### config.mk
export PLATFORM = asap7
export DESIGN_NAME = mem_loader
export DESIGN_NICKNAME = d
export VERILOG_FILES = /design/src/rtl/mem_loader.sv
export SDC_FILE = /design/constraint.sdc
export NUM_CORES = 1
export LEC_CHECK = 0
export BUFFER_PORTS_ARGS = -buffer_cell BUFx2_ASAP7_75t_R
export CORE_ASPECT_RATIO = 0.6
export CORE_UTILIZATION = 52
export CORNER = BC
export DETAILED_ROUTE_END_ITERATION = 10
export PLACE_DENSITY = 0.9
export SLEW_MARGIN = 20
export SYNTH_ARGS = -nofsm -noshare
export SYNTH_HDL_FRONTEND = slang
export SYNTH_SLANG_ARGS = --single-unit
### constraint.sdc
# times in ps, capacitances in fF
create_clock -name i_clk -period 214 [get_ports i_clk]
set_input_delay 32.1 -clock i_clk [delete_from_list [all_inputs] [get_ports i_clk]]
set_output_delay 32.1 -clock i_clk [all_outputs]
set_load 2 [all_outputs]
### src/rtl/mem_loader.sv
// Byte-stream loader for the single-port BRAM.
// Assembles big-endian words, writes them to consecutive addresses, and keeps a running checksum.
module mem_loader #(
  parameter int AddrWidth = 8,
  parameter int DataWidth = 16
) (
  input  logic                 i_clk,
  input  logic                 i_rst,
  input  logic                 i_start,
  input  logic [AddrWidth-1:0] i_base_addr,
  input  logic [AddrWidth:0]   i_word_count,
  input  logic [7:0]           i_byte_in,
  input  logic                 i_byte_valid,
  output logic                 o_byte_ready,
  output logic [DataWidth-1:0] o_mem_din,
  output logic [AddrWidth-1:0] o_mem_address,
  output logic                 o_mem_write_en,
  output logic                 o_mem_en,
  output logic                 o_busy,
  output logic                 o_done,
  output logic [DataWidth-1:0] o_checksum
);

  localparam int BytesPerWord = DataWidth / 8;
  localparam int IdxWidth     = (BytesPerWord > 1) ? $clog2(BytesPerWord) : 1;

  typedef enum logic [1:0] {
    S_IDLE,
    S_COLLECT,
    S_WRITE,
    S_DONE
  } state_t;

  state_t                r_state;
  state_t                w_next;
  logic [IdxWidth-1:0]   r_byte_idx;
  logic [DataWidth-1:0]  r_word;
  logic [AddrWidth:0]    r_remaining;
  logic [DataWidth-1:0]  r_mem_din;
  logic [AddrWidth-1:0]  r_mem_address;
  logic [DataWidth-1:0]  r_checksum;
  logic                  r_byte_ready;
  logic                  r_mem_en;
  logic                  r_mem_write_en;
  logic                  r_busy;
  logic                  r_done;
  logic                  w_accept;
  logic                  w_last_byte;
  logic [DataWidth-1:0]  w_shifted;

  assign w_accept    = (r_state == S_COLLECT) && i_byte_valid && r_byte_ready;
  assign w_last_byte = (r_byte_idx == IdxWidth'(BytesPerWord - 1));
  assign w_shifted   = (r_word << 8) | DataWidth'(i_byte_in);

  always_ff @(posedge i_clk or posedge i_rst) begin
    if (i_rst) begin
      r_state <= S_IDLE;
    end else begin
      r_state <= w_next;
    end
  end

  always_comb begin
    w_next = r_state;
    case (r_state)
      S_IDLE: begin
        if (i_start) begin
          w_next = (i_word_count == '0) ? S_DONE : S_COLLECT;
        end
      end
      S_COLLECT: begin
        if (w_accept && w_last_byte) begin
          w_next = S_WRITE;
        end
      end
      S_WRITE: begin
        w_next = (r_remaining == (AddrWidth+1)'(1)) ? S_DONE : S_COLLECT;
      end
      S_DONE: begin
        w_next = S_IDLE;
      end
      default: begin
        w_next = S_IDLE;
      end
    endcase
  end

  // Outputs are registered from the next state so they are already valid at the BRAM's negedge.
  always_ff @(posedge i_clk or posedge i_rst) begin
    if (i_rst) begin
      r_byte_idx     <= '0;
      r_word         <= '0;
      r_remaining    <= '0;
      r_mem_din      <= '0;
      r_mem_address  <= '0;
      r_checksum     <= '0;
      r_byte_ready   <= 1'b0;
      r_mem_en       <= 1'b1;
      r_mem_write_en <= 1'b1;
      r_busy         <= 1'b0;
      r_done         <= 1'b0;
    end else begin
      r_byte_ready   <= (w_next == S_COLLECT);
      r_mem_en       <= (w_next != S_WRITE);
      r_mem_write_en <= (w_next != S_WRITE);
      r_busy         <= (w_next == S_COLLECT) || (w_next == S_WRITE);
      r_done         <= (w_next == S_DONE);
      case (r_state)
        S_IDLE: begin
          if (i_start) begin
            r_mem_address <= i_base_addr;
            r_remaining   <= i_word_count;
            r_checksum    <= '0;
            r_byte_idx    <= '0;
          end
        end
        S_COLLECT: begin
          if (w_accept) begin
            r_word <= w_shifted;
            if (w_last_byte) begin
              r_byte_idx <= '0;
              r_mem_din  <= w_shifted;
            end else begin
              r_byte_idx <= r_byte_idx + IdxWidth'(1);
            end
          end
        end
        S_WRITE: begin
          r_checksum    <= r_checksum + r_mem_din;
          r_mem_address <= r_mem_address + AddrWidth'(1);
          r_remaining   <= r_remaining - (AddrWidth+1)'(1);
        end
        default: begin
        end
      endcase
    end
  end

  assign o_byte_ready   = r_byte_ready;
  assign o_mem_din      = r_mem_din;
  assign o_mem_address  = r_mem_address;
  assign o_mem_write_en = r_mem_write_en;
  assign o_mem_en       = r_mem_en;
  assign o_busy         = r_busy;
  assign o_done         = r_done;
  assign o_checksum     = r_checksum;

endmodule

==> impl.org, run 1 <==
** Clock tree
- Clock tree synthesis selected as its root buffer the cell BUFx4_ASAP7_75t_R.
- The H-tree generated during clock tree synthesis spans 3 levels.
- Count of clock tree sinks :: between 60 and 70
- Later-pin clock latency in the skew report :: roughly 47 ps
- Clock tree from TritonCTS :: built
- CTS clock-pin slew for the worst setup and hold paths :: around 15 ps
- The clock passes through at most 2 buffers.
- TritonCTS Buffers :: 9

** Synthesis
- Top cells by count, synth :: INVx1_ASAP7_75t_R, DFFASRHQNx1_ASAP7_75t_R, OA21x2_ASAP7_75t_R
- Seq cells post-synth :: 64
- Yosys cell types :: 40
- Synthesis produced a netlist whose cell count is 457.
- Mean post-synth cell area :: 0.134 um2
- Fraction of registers with async set or reset after synthesis :: between 90% and 100%
- Area share of the largest cell type after synthesis :: about two fifths
- For this run, the number of Yosys warnings is 1.
- Most repeated cell in the gate-level netlist after synthesis :: INVx1_ASAP7_75t_R
- The biggest area contributor in the post-synthesis netlist is DFFASRHQNx1_ASAP7_75t_R.
- Sorting the synthesized cells by area gives the leading types as DFFASRHQNx1_ASAP7_75t_R, OA21x2_ASAP7_75t_R, NAND2x1_ASAP7_75t_R, INVx1_ASAP7_75t_R, AO21x1_ASAP7_75t_R.
- Area of the mapped netlist :: 61.4 um2
- Of the synthesized area, sequential elements account for between 30% and 40%.
- Among all flip-flop cells after synthesis, the most frequent one is DFFASRHQNx1_ASAP7_75t_R.

** Run
- Number of max-cap violations :: 0

** Floorplan
- The floorplan step set the die height to about 10 um.
- The floorplan step defined a die boundary enclosing 167 um2.
- The core region is 113 um2.
- Die width :: 16.0 um
- Effective utilization at floorplan :: 54.2%
- The floorplan has 30 rows.
- In this run the count of I/O pins placed on the die edge is between 70 and 80.

** Power
- Sequential cells burn about 27% of the power.
- For this design the total switching power over the nets is 1530 uW.
- Net switching is between 40 and 50% of the power.
- VDD sags by at most 12.3 mV.
- Per report_power, the combinational group accounts for around 64% of the total.
- For this design the static power due to leakage is approximately 0.045 uW.
- Of the total power, the clock network draws under 10%.
- Cell-internal power :: around 2200 uW
- Areal power density over the cells :: approximately 48000 mW/mm2

** Critical path
- The slowest stage of the critical path is the DFFASRHQNx1_ASAP7_75t_R cell.
- Setup CP Type :: reg2reg
- For the worst setup path, the data arrival time is ~280 ps.
- Ordered list of cells on the worst path :: NOR2x1 -> FAx1 -> MAJx2 -> OA211x2 -> OR4x1 -> AND3x1 -> OR3x1 -> NAND2x1 -> AO221x1
- Sort of element at the start of the critical path :: flip-flop
- Element type at the critical path end :: flip-flop
- Of all nets on the critical path, the largest fanout is 3.
- CP Data Required Time :: between 200 and 250 ps
- For this run, the slowest stage of the critical path takes 46 ps.

** Placement
- Port buffering added 73 buffers.
- Detailed placer's ending HPWL :: roughly 1200 um
- Once placement finished, the instance area stood at around 75 um2.
- Placed Instances :: slightly below 700
- Routability-driven placement finished with a final weighted congestion of 0.575.
- Before CTS, the worst setup slack after placement is -33.0 ps.

** Global route
- Summed over all layers, the global routing overflow is 0.
- Wire length of the first global-routing pass :: about 2400 um
- Global routing used roughly 11% of the available tracks.
- Entering global routing, the biggest net connects 27 pins.
- The via count of the first global-routing pass came to approximately 4.8k.

** Timing
- The worst path in the final design needs a cycle of around 240 ps, including I/O delays and setup.
- Worst Setup Slack, final :: -28.7 ps
- Setup total negative slack on the finished layout was measured at -191 ps.
- Final setup viols :: 9
- The worst path uses 113% of the clock period.
- Setup repair after global routing could not meet its margin everywhere.
- Worst Max-Slew Pin Slew :: 77.2 ps
- The number of max-slew violations in the final report is 0.
- Endpoints failing hold :: 0
- Fmax :: ~4000 MHz
- Relative max-transition margin :: around three quarters
- Across the routed clock network, the largest skew measured is between 4 and 5 ps.

** Routing
- After detailed routing, the number of vias per cell comes to between 7 and 8.
- Vias post-DR :: 5201
- After detailed routing, the number of remaining DRC violations is 0.
- Count of nets left with antenna violations after detail routing :: 0
- Wire per inst :: slightly above 2 um
- DRC marker count from the first detailed-route iteration :: 125
- In the detailed route, the total length drawn on M4 is about 230 um.
- The pre-antenna-repair detailed-routing pass consisted of 4 iterations.
- For this block, wires on M2 add up to a little over 500 um.
- Wires add up to approximately 1500 um.
- The routed design uses around 700 um of M3 wire.

** Final layout
- Post-layout instance area :: just under 80 um2
- Count of non-filler cells in the finished layout :: 724
- The layout has between 500 and 600 filler cells.
- Compared with the post-synthesis result, the final layout area differs by 27.4%.
- Final net count :: 690
- At the end of the flow the core is filled with cells to a little under 70%.
- Cells with a size suffix above 1 make up 43.7% of the layout.
- The repair_antennas step left the layout with diodes totalling 0.

** Run status
- The checks that failed: negative setup slack.
- Outcome :: complete, but fails checks

** Min path
- Worst Hold Class :: in2reg
## power by group through the flow
stage                     clock network (uW)  registers [uW]  logic [uW]
after detailed placement                   0            1020        2370
after CTS                                343            1010        2400
final                                    343            1020        2420
after global routing                     357            1030        2510
after global placement                     0            1010        2320
after floorplan                            0            1010        1730
## worst paths after layout
kind                       slack, ps  cells past startpoint               end            from
min                                5                      2  o_mem_address[4]  i_base_addr[4]
max reg2reg                      -29                      9    o_checksum[14]    o_mem_din[0]
max                              -29                      9    o_checksum[14]    o_mem_din[0]
max in group asynchronous        142                      4  o_mem_address[3]           i_rst
min reg2reg                       44                      1    r_remaining[2]  r_remaining[2]
min in group asynchronous         10                      3    r_remaining[2]           i_rst
## routing by layer
layer / GRT usage (%) / share of wire (%)
M7: 0 / 0
M2: 26.3 / 34
M3: 20.9 / 47
M6: 0 / 0
M4: 3.69 / 16
M5: 2.88 / 2.9
## registers in the layout, indices dropped and copies added (netlist names), 2 cells and up
register	cells
o_checksum	16
o_mem_address	8
r_word	8
o_mem_din	16
r_state	2
r_remaining	9
## layout make-up
type                            count  area, um2  share of cell area [%]
Timing Repair Buffer              151       12.1                    15.5
Multi-Input combinational cell    303       32.6                    41.7
Clock buffer                       13       1.53                    1.96
Sequential cell                    64       24.3                    31.0
Tie cell                           64       2.80                    3.58
Clock inverter                      2      0.146                   0.186
Inverter                           67       2.99                    3.82
Tap cell                           60       1.75                    2.24
## placed cells by master, fill, tap and decap left out, types with 10 or more instances in the layout
cell	count
AO32x1_ASAP7_75t_R	10
OAI21x1_ASAP7_75t_R	22
OA21x2_ASAP7_75t_R	39
DFFASRHQNx1_ASAP7_75t_R	64
INVx1_ASAP7_75t_R	63
BUFx3_ASAP7_75t_R	66
TIEHIx1_ASAP7_75t_R	64
BUFx2_ASAP7_75t_R	85
OR2x2_ASAP7_75t_R	14
NAND2x1_ASAP7_75t_R	35
OR3x1_ASAP7_75t_R	25
AO21x1_ASAP7_75t_R	29
XNOR2x2_ASAP7_75t_R	11
AND3x1_ASAP7_75t_R	15
AND2x2_ASAP7_75t_R	15
OA211x2_ASAP7_75t_R	15
## critical path, delay by kind of cell (launching register included)
kind / cells / cell delay, ps
DFF: 1 / 46
adders and majority gates: 2 / 45
AOI/OAI and AO/OA: 2 / 44
and+or+nand+nor: 5 / 95
## repair_timing
item	in CTS	in global routing
cloned	0	0
pin swaps	10	5
setup buffers	2	1
gates resized for setup	3	0
endpoints found under the setup margin	10	10
endpoints found under the hold margin	22	3
hold buffers	7	3
## through the flow
step                      hold WS [ps]  power [uW]
after floorplan                   34.5        2740
after global placement            42.6        3340
after detailed placement          43.7        3390
after CTS                        0.199        3760
after global routing              1.96        3890
final                             5.05        3780
## kinds of logic (layout without fill, tap and decap cells)
kind of cell,Yosys count,count (layout),share of synthesized area [%]
AO/OA/AOI/OAI,143,143,26.2
XOR/XNOR,21,21,5.51
adder cells (fa/ha/maj),7,7,1.62
buffers and inverters,89,233,7.43
flip-flops,64,64,39.5
other,1,64,0.0713
AND/OR/NAND/NOR,132,132,19.6
Note: power is estimated with default switching activity, not from simulation.
==> run 2: changes to the inputs <==
--- a/config.mk
+++ b/config.mk
@@ -5,7 +5,7 @@
 export SDC_FILE = /design/constraint.sdc
 export NUM_CORES = 1
 export LEC_CHECK = 0
-export BUFFER_PORTS_ARGS = -buffer_cell BUFx2_ASAP7_75t_R
+export BUFFER_PORTS_ARGS = -buffer_cell BUFx4_ASAP7_75t_R
 export CORE_ASPECT_RATIO = 0.6
 export CORE_UTILIZATION = 52
 export CORNER = BC
==> run 2 against run 1 <==
The run still ends with negative setup slack unresolved. Core utilization rose by 1.1 points. Final area rose by 1.6%. First-iteration DRC count rose by 26%. Total power rose by 2.2%. Register-to-register slack improved by 2 ps. Wire length fell by 0.54%. Sequential power barely moved. Clock power barely moved. Worst setup slack improved by 1.6 ps. Fmax rose by 0.67%. Hold slack got worse by 2.9 ps. Via count fell by 0.88%. Critical endpoint unchanged.
==> impl.org, run 2 (same netlist as run 1, synthesis figures left out) <==
** Run status
- The run finished, with violations left.
- The checks that failed: negative setup slack.

** Global route
- The residual overflow from global routing was 0 (unchanged).
- Global Route M3 Usage :: 20.4% (-0.42 points)
- Grt peak-use layer :: M2
- The total global routing track utilization came to 10.9% (-0.098 points).
- Pin count of the biggest net entering global routing :: 35 (+30%)
- Wire length of the first global-routing pass :: 2340 um (-0.72%)
- The M4 track demand over resource in global routing came to 4.13% (+0.44 points).
- The via count of the first global-routing pass came to 4789 (-0.21%).
- The M2 routing resource usage after global routing came to 26.2% (-0.061 points).

** Clock tree
- CTS root buffer :: BUFx4_ASAP7_75t_R
- Deepest clock path buffer count :: 2 (unchanged)
- TritonCTS Buffers :: 9 (unchanged)
- The clock edge transition at the registers on the reported setup and hold paths is 18 ps (+2 ps).
- CTS HTree Levels :: 3 (unchanged)
- The clock latency on the worst-skew pair was 48 ps (about the same).
- The number of clock sinks came to 64 (unchanged).
- Clock tree from TritonCTS :: built

** Final layout
- The number of nets in the layout came to 677 (-1.9%).
- Fraction of final layout cells with drive strength greater than 1 :: 42.6% (-1.0 points)
- Layout Area Growth over Synthesis :: 29.4%
- Most used cells in the layout excluding fill and tap cells :: BUFx4_ASAP7_75t_R, INVx1_ASAP7_75t_R, DFFASRHQNx1_ASAP7_75t_R, TIEHIx1_ASAP7_75t_R, BUFx3_ASAP7_75t_R
- The number of inserted diodes was 0 (unchanged).
- Most frequent standard cell in the layout excluding fill and tap cells :: BUFx4_ASAP7_75t_R
- Fill cell count :: 546 (-0.73%)

** Routing
- Routed via count divided by cell count :: 7.24 (+0.79%)
- The detail-routed net length per standard cell was 2.07 um (+1.1%).
- The post-route DRC violation count came to 0 (unchanged).
- Pre-antenna DRT Iters :: 3 (-1)
- The number of routed nets with antenna violations is 0 (unchanged).
- Vias post-DR :: 5155 (-0.88%)
- Final wirelength :: 1480 um (-0.54%)
- The initial detailed-routing violation count is 158 (+26%).

** Run
- The number of max-capacitance violations reported was 0 (unchanged).

** Power
- The worst supply voltage drop on vdd is 12.1 mV (-1.8%).
- P_leak :: 0.0474 uW (+4.8%)
- The total power divided by cell area was 48600 mW/mm2 (+0.54%).
- Switching power total :: 1530 uW (-0.29%)
- The portion of total power attributed to the clock network is 8.8% (-0.3 points).
- Combinational Power Share :: 65.0% (+0.9 points)
- Relative contribution of sequential cells to total power :: 26.2% (-0.7 points)
- The internal power component is 2330 uW (+3.8%).
- Post-layout total power :: 3860 uW (+2.2%)
- The share of total power consumed by net switching was 39.6% (-0.97 points).

** Floorplan
- Boundary Pins :: 74 (unchanged)
- Die Area :: 167 um2 (unchanged)
- Die width :: 16.0 um (unchanged)
- Effective utilization at floorplan :: 54.2% (unchanged)
- Core area :: 113 um2 (unchanged)
- The vertical die dimension is 10.4 um (unchanged).
- The number of core rows came to 30 (unchanged).

** Timing
- Worst-case clock skew :: 3.66 ps (-0.377 ps)
- The setup slack after layout is -27.1 ps (+1.62 ps).
- Minimum clock period after layout :: 241 ps (-1.62 ps)
- Final setup viols :: 9 (unchanged)
- Tcrit/Tclk final :: 113% (-0.76 points)
- The hold violation count in the final report is 0 (unchanged).
- The total negative slack for setup checks is -176 ps (+15.1 ps).
- Relative max-transition margin :: 75.1% (-0.72 points)
- Worst Max-Slew Pin Slew :: 79.5 ps (+2.32 ps)
- Fmax :: 4150 MHz (+0.67%)
- Total count of max-transition violations in the final report :: 0 (unchanged)
- RSZ-0062 raised after global routing :: true

** Min path
- Number of instances on the worst hold path :: 3 (+1)
- The path class of the tightest hold or removal check is in2reg.

** Placement
- The sum of net half-perimeters after detailed placement came to 1160 um (+0.35%).
- The number of input and output port buffers inserted is 73 (unchanged).
- The routability congestion estimate from global placement was 0.609 (+6.0%).

** Critical path
- STA classifies the critical path startpoint as a flip-flop.
- Element type at the critical path end :: flip-flop
- Worst r2r path cells :: 9 (unchanged)
- Biggest fanout along the worst timing path :: 3 (unchanged)
- Worst path arrival time :: 283 ps (+6 ps)
- The required time of the critical path came to 256 ps (+8 ps).
- The critical path in this run is classified as reg2reg.
-- run 2: cell types whose count changed in the layout (fill, tap and decap cells not counted) --
cell and change:
AND3x1_ASAP7_75t_R -1, AND3x2_ASAP7_75t_R +1, BUFx12_ASAP7_75t_R -1, BUFx2_ASAP7_75t_R -82, BUFx3_ASAP7_75t_R -5, BUFx4_ASAP7_75t_R +73, BUFx6f_ASAP7_75t_R +2, BUFx8_ASAP7_75t_R +1
INVx1_ASAP7_75t_R +1, INVx2_ASAP7_75t_R -1
-- run 2: layout make-up --
type                    count  area, um2  area share [%]
flip-flops and latches     64       24.3            30.5
multi-input cells         303       32.6            41.0
tie cells                  64       2.80            3.52
clock inverters             2      0.146           0.184
clock buffers              14       1.55            1.95
inverters                  67       2.97            3.74
well taps                  60       1.75            2.20
repair buffers            138       13.4            16.8
-- run 2: critical path, cell delays in order, from the launching register on --
cell                     delay, ps
DFFASRHQNx1_ASAP7_75t_R         46
INVx2_ASAP7_75t_R               12
FAx1_ASAP7_75t_R                20
MAJx2_ASAP7_75t_R               25
OA211x2_ASAP7_75t_R             24
OR4x1_ASAP7_75t_R               29
AND3x1_ASAP7_75t_R              17
OR3x1_ASAP7_75t_R               25
AND4x1_ASAP7_75t_R              15
AO221x1_ASAP7_75t_R             21
-- run 2: timing repair --
action                                  4_1_cts  5_1_grt
endpoints found under the setup margin       10       10
setup buffers                                 3        3
resized for setup                             2        1
hold buffers                                  0        0
pin swaps                                    12        8
-- run 2: layer usage --
layer | wire length (um) | share of wire, %
M6 | 0 | 0
M7 | 0 | 0
M2 | 505 | 34
M5 | 42 | 2.8
M3 | 682 | 46
M4 | 245 | 17
-- run 2: through the flow --
step                      setup slack, ps  instances  util (%)  hold slack [ps]  area, um2
after floorplan                     -30.3        520         -             34.5       64.2
after global placement              -25.4        693      68.3             42.3       77.4
after detailed placement            -32.1        693      68.3             43.2       77.4
after CTS                           -26.7        711      70.0             3.67       79.3
after global routing                -33.2        712      70.1             2.01       79.4
final                               -27.1        712      70.1             2.13       79.4
-- run 2: path summary, 6_finish.rpt --
check                                from                to  slack (ps)
setup reg to reg            o_checksum[1]    o_checksum[14]         -27
max in group asynchronous           i_rst    r_remaining[6]         146
min in group asynchronous           i_rst    r_remaining[4]           3
hold / removal             i_base_addr[3]  o_mem_address[3]           2
hold reg to reg            r_remaining[2]    r_remaining[2]          44
setup / recovery            o_checksum[1]    o_checksum[14]         -27
-- run 2: power by group through the flow --
| stage | logic, uW | registers [uW] | clock network [uW] |
|---|---|---|---|
| global placement | 2420 | 1010 | 0 |
| global route | 2600 | 1030 | 353 |
| CTS | 2490 | 1010 | 341 |
| floorplan | 1730 | 1010 | 0 |
| finish | 2510 | 1010 | 341 |
| detailed placement | 2460 | 1020 | 0 |
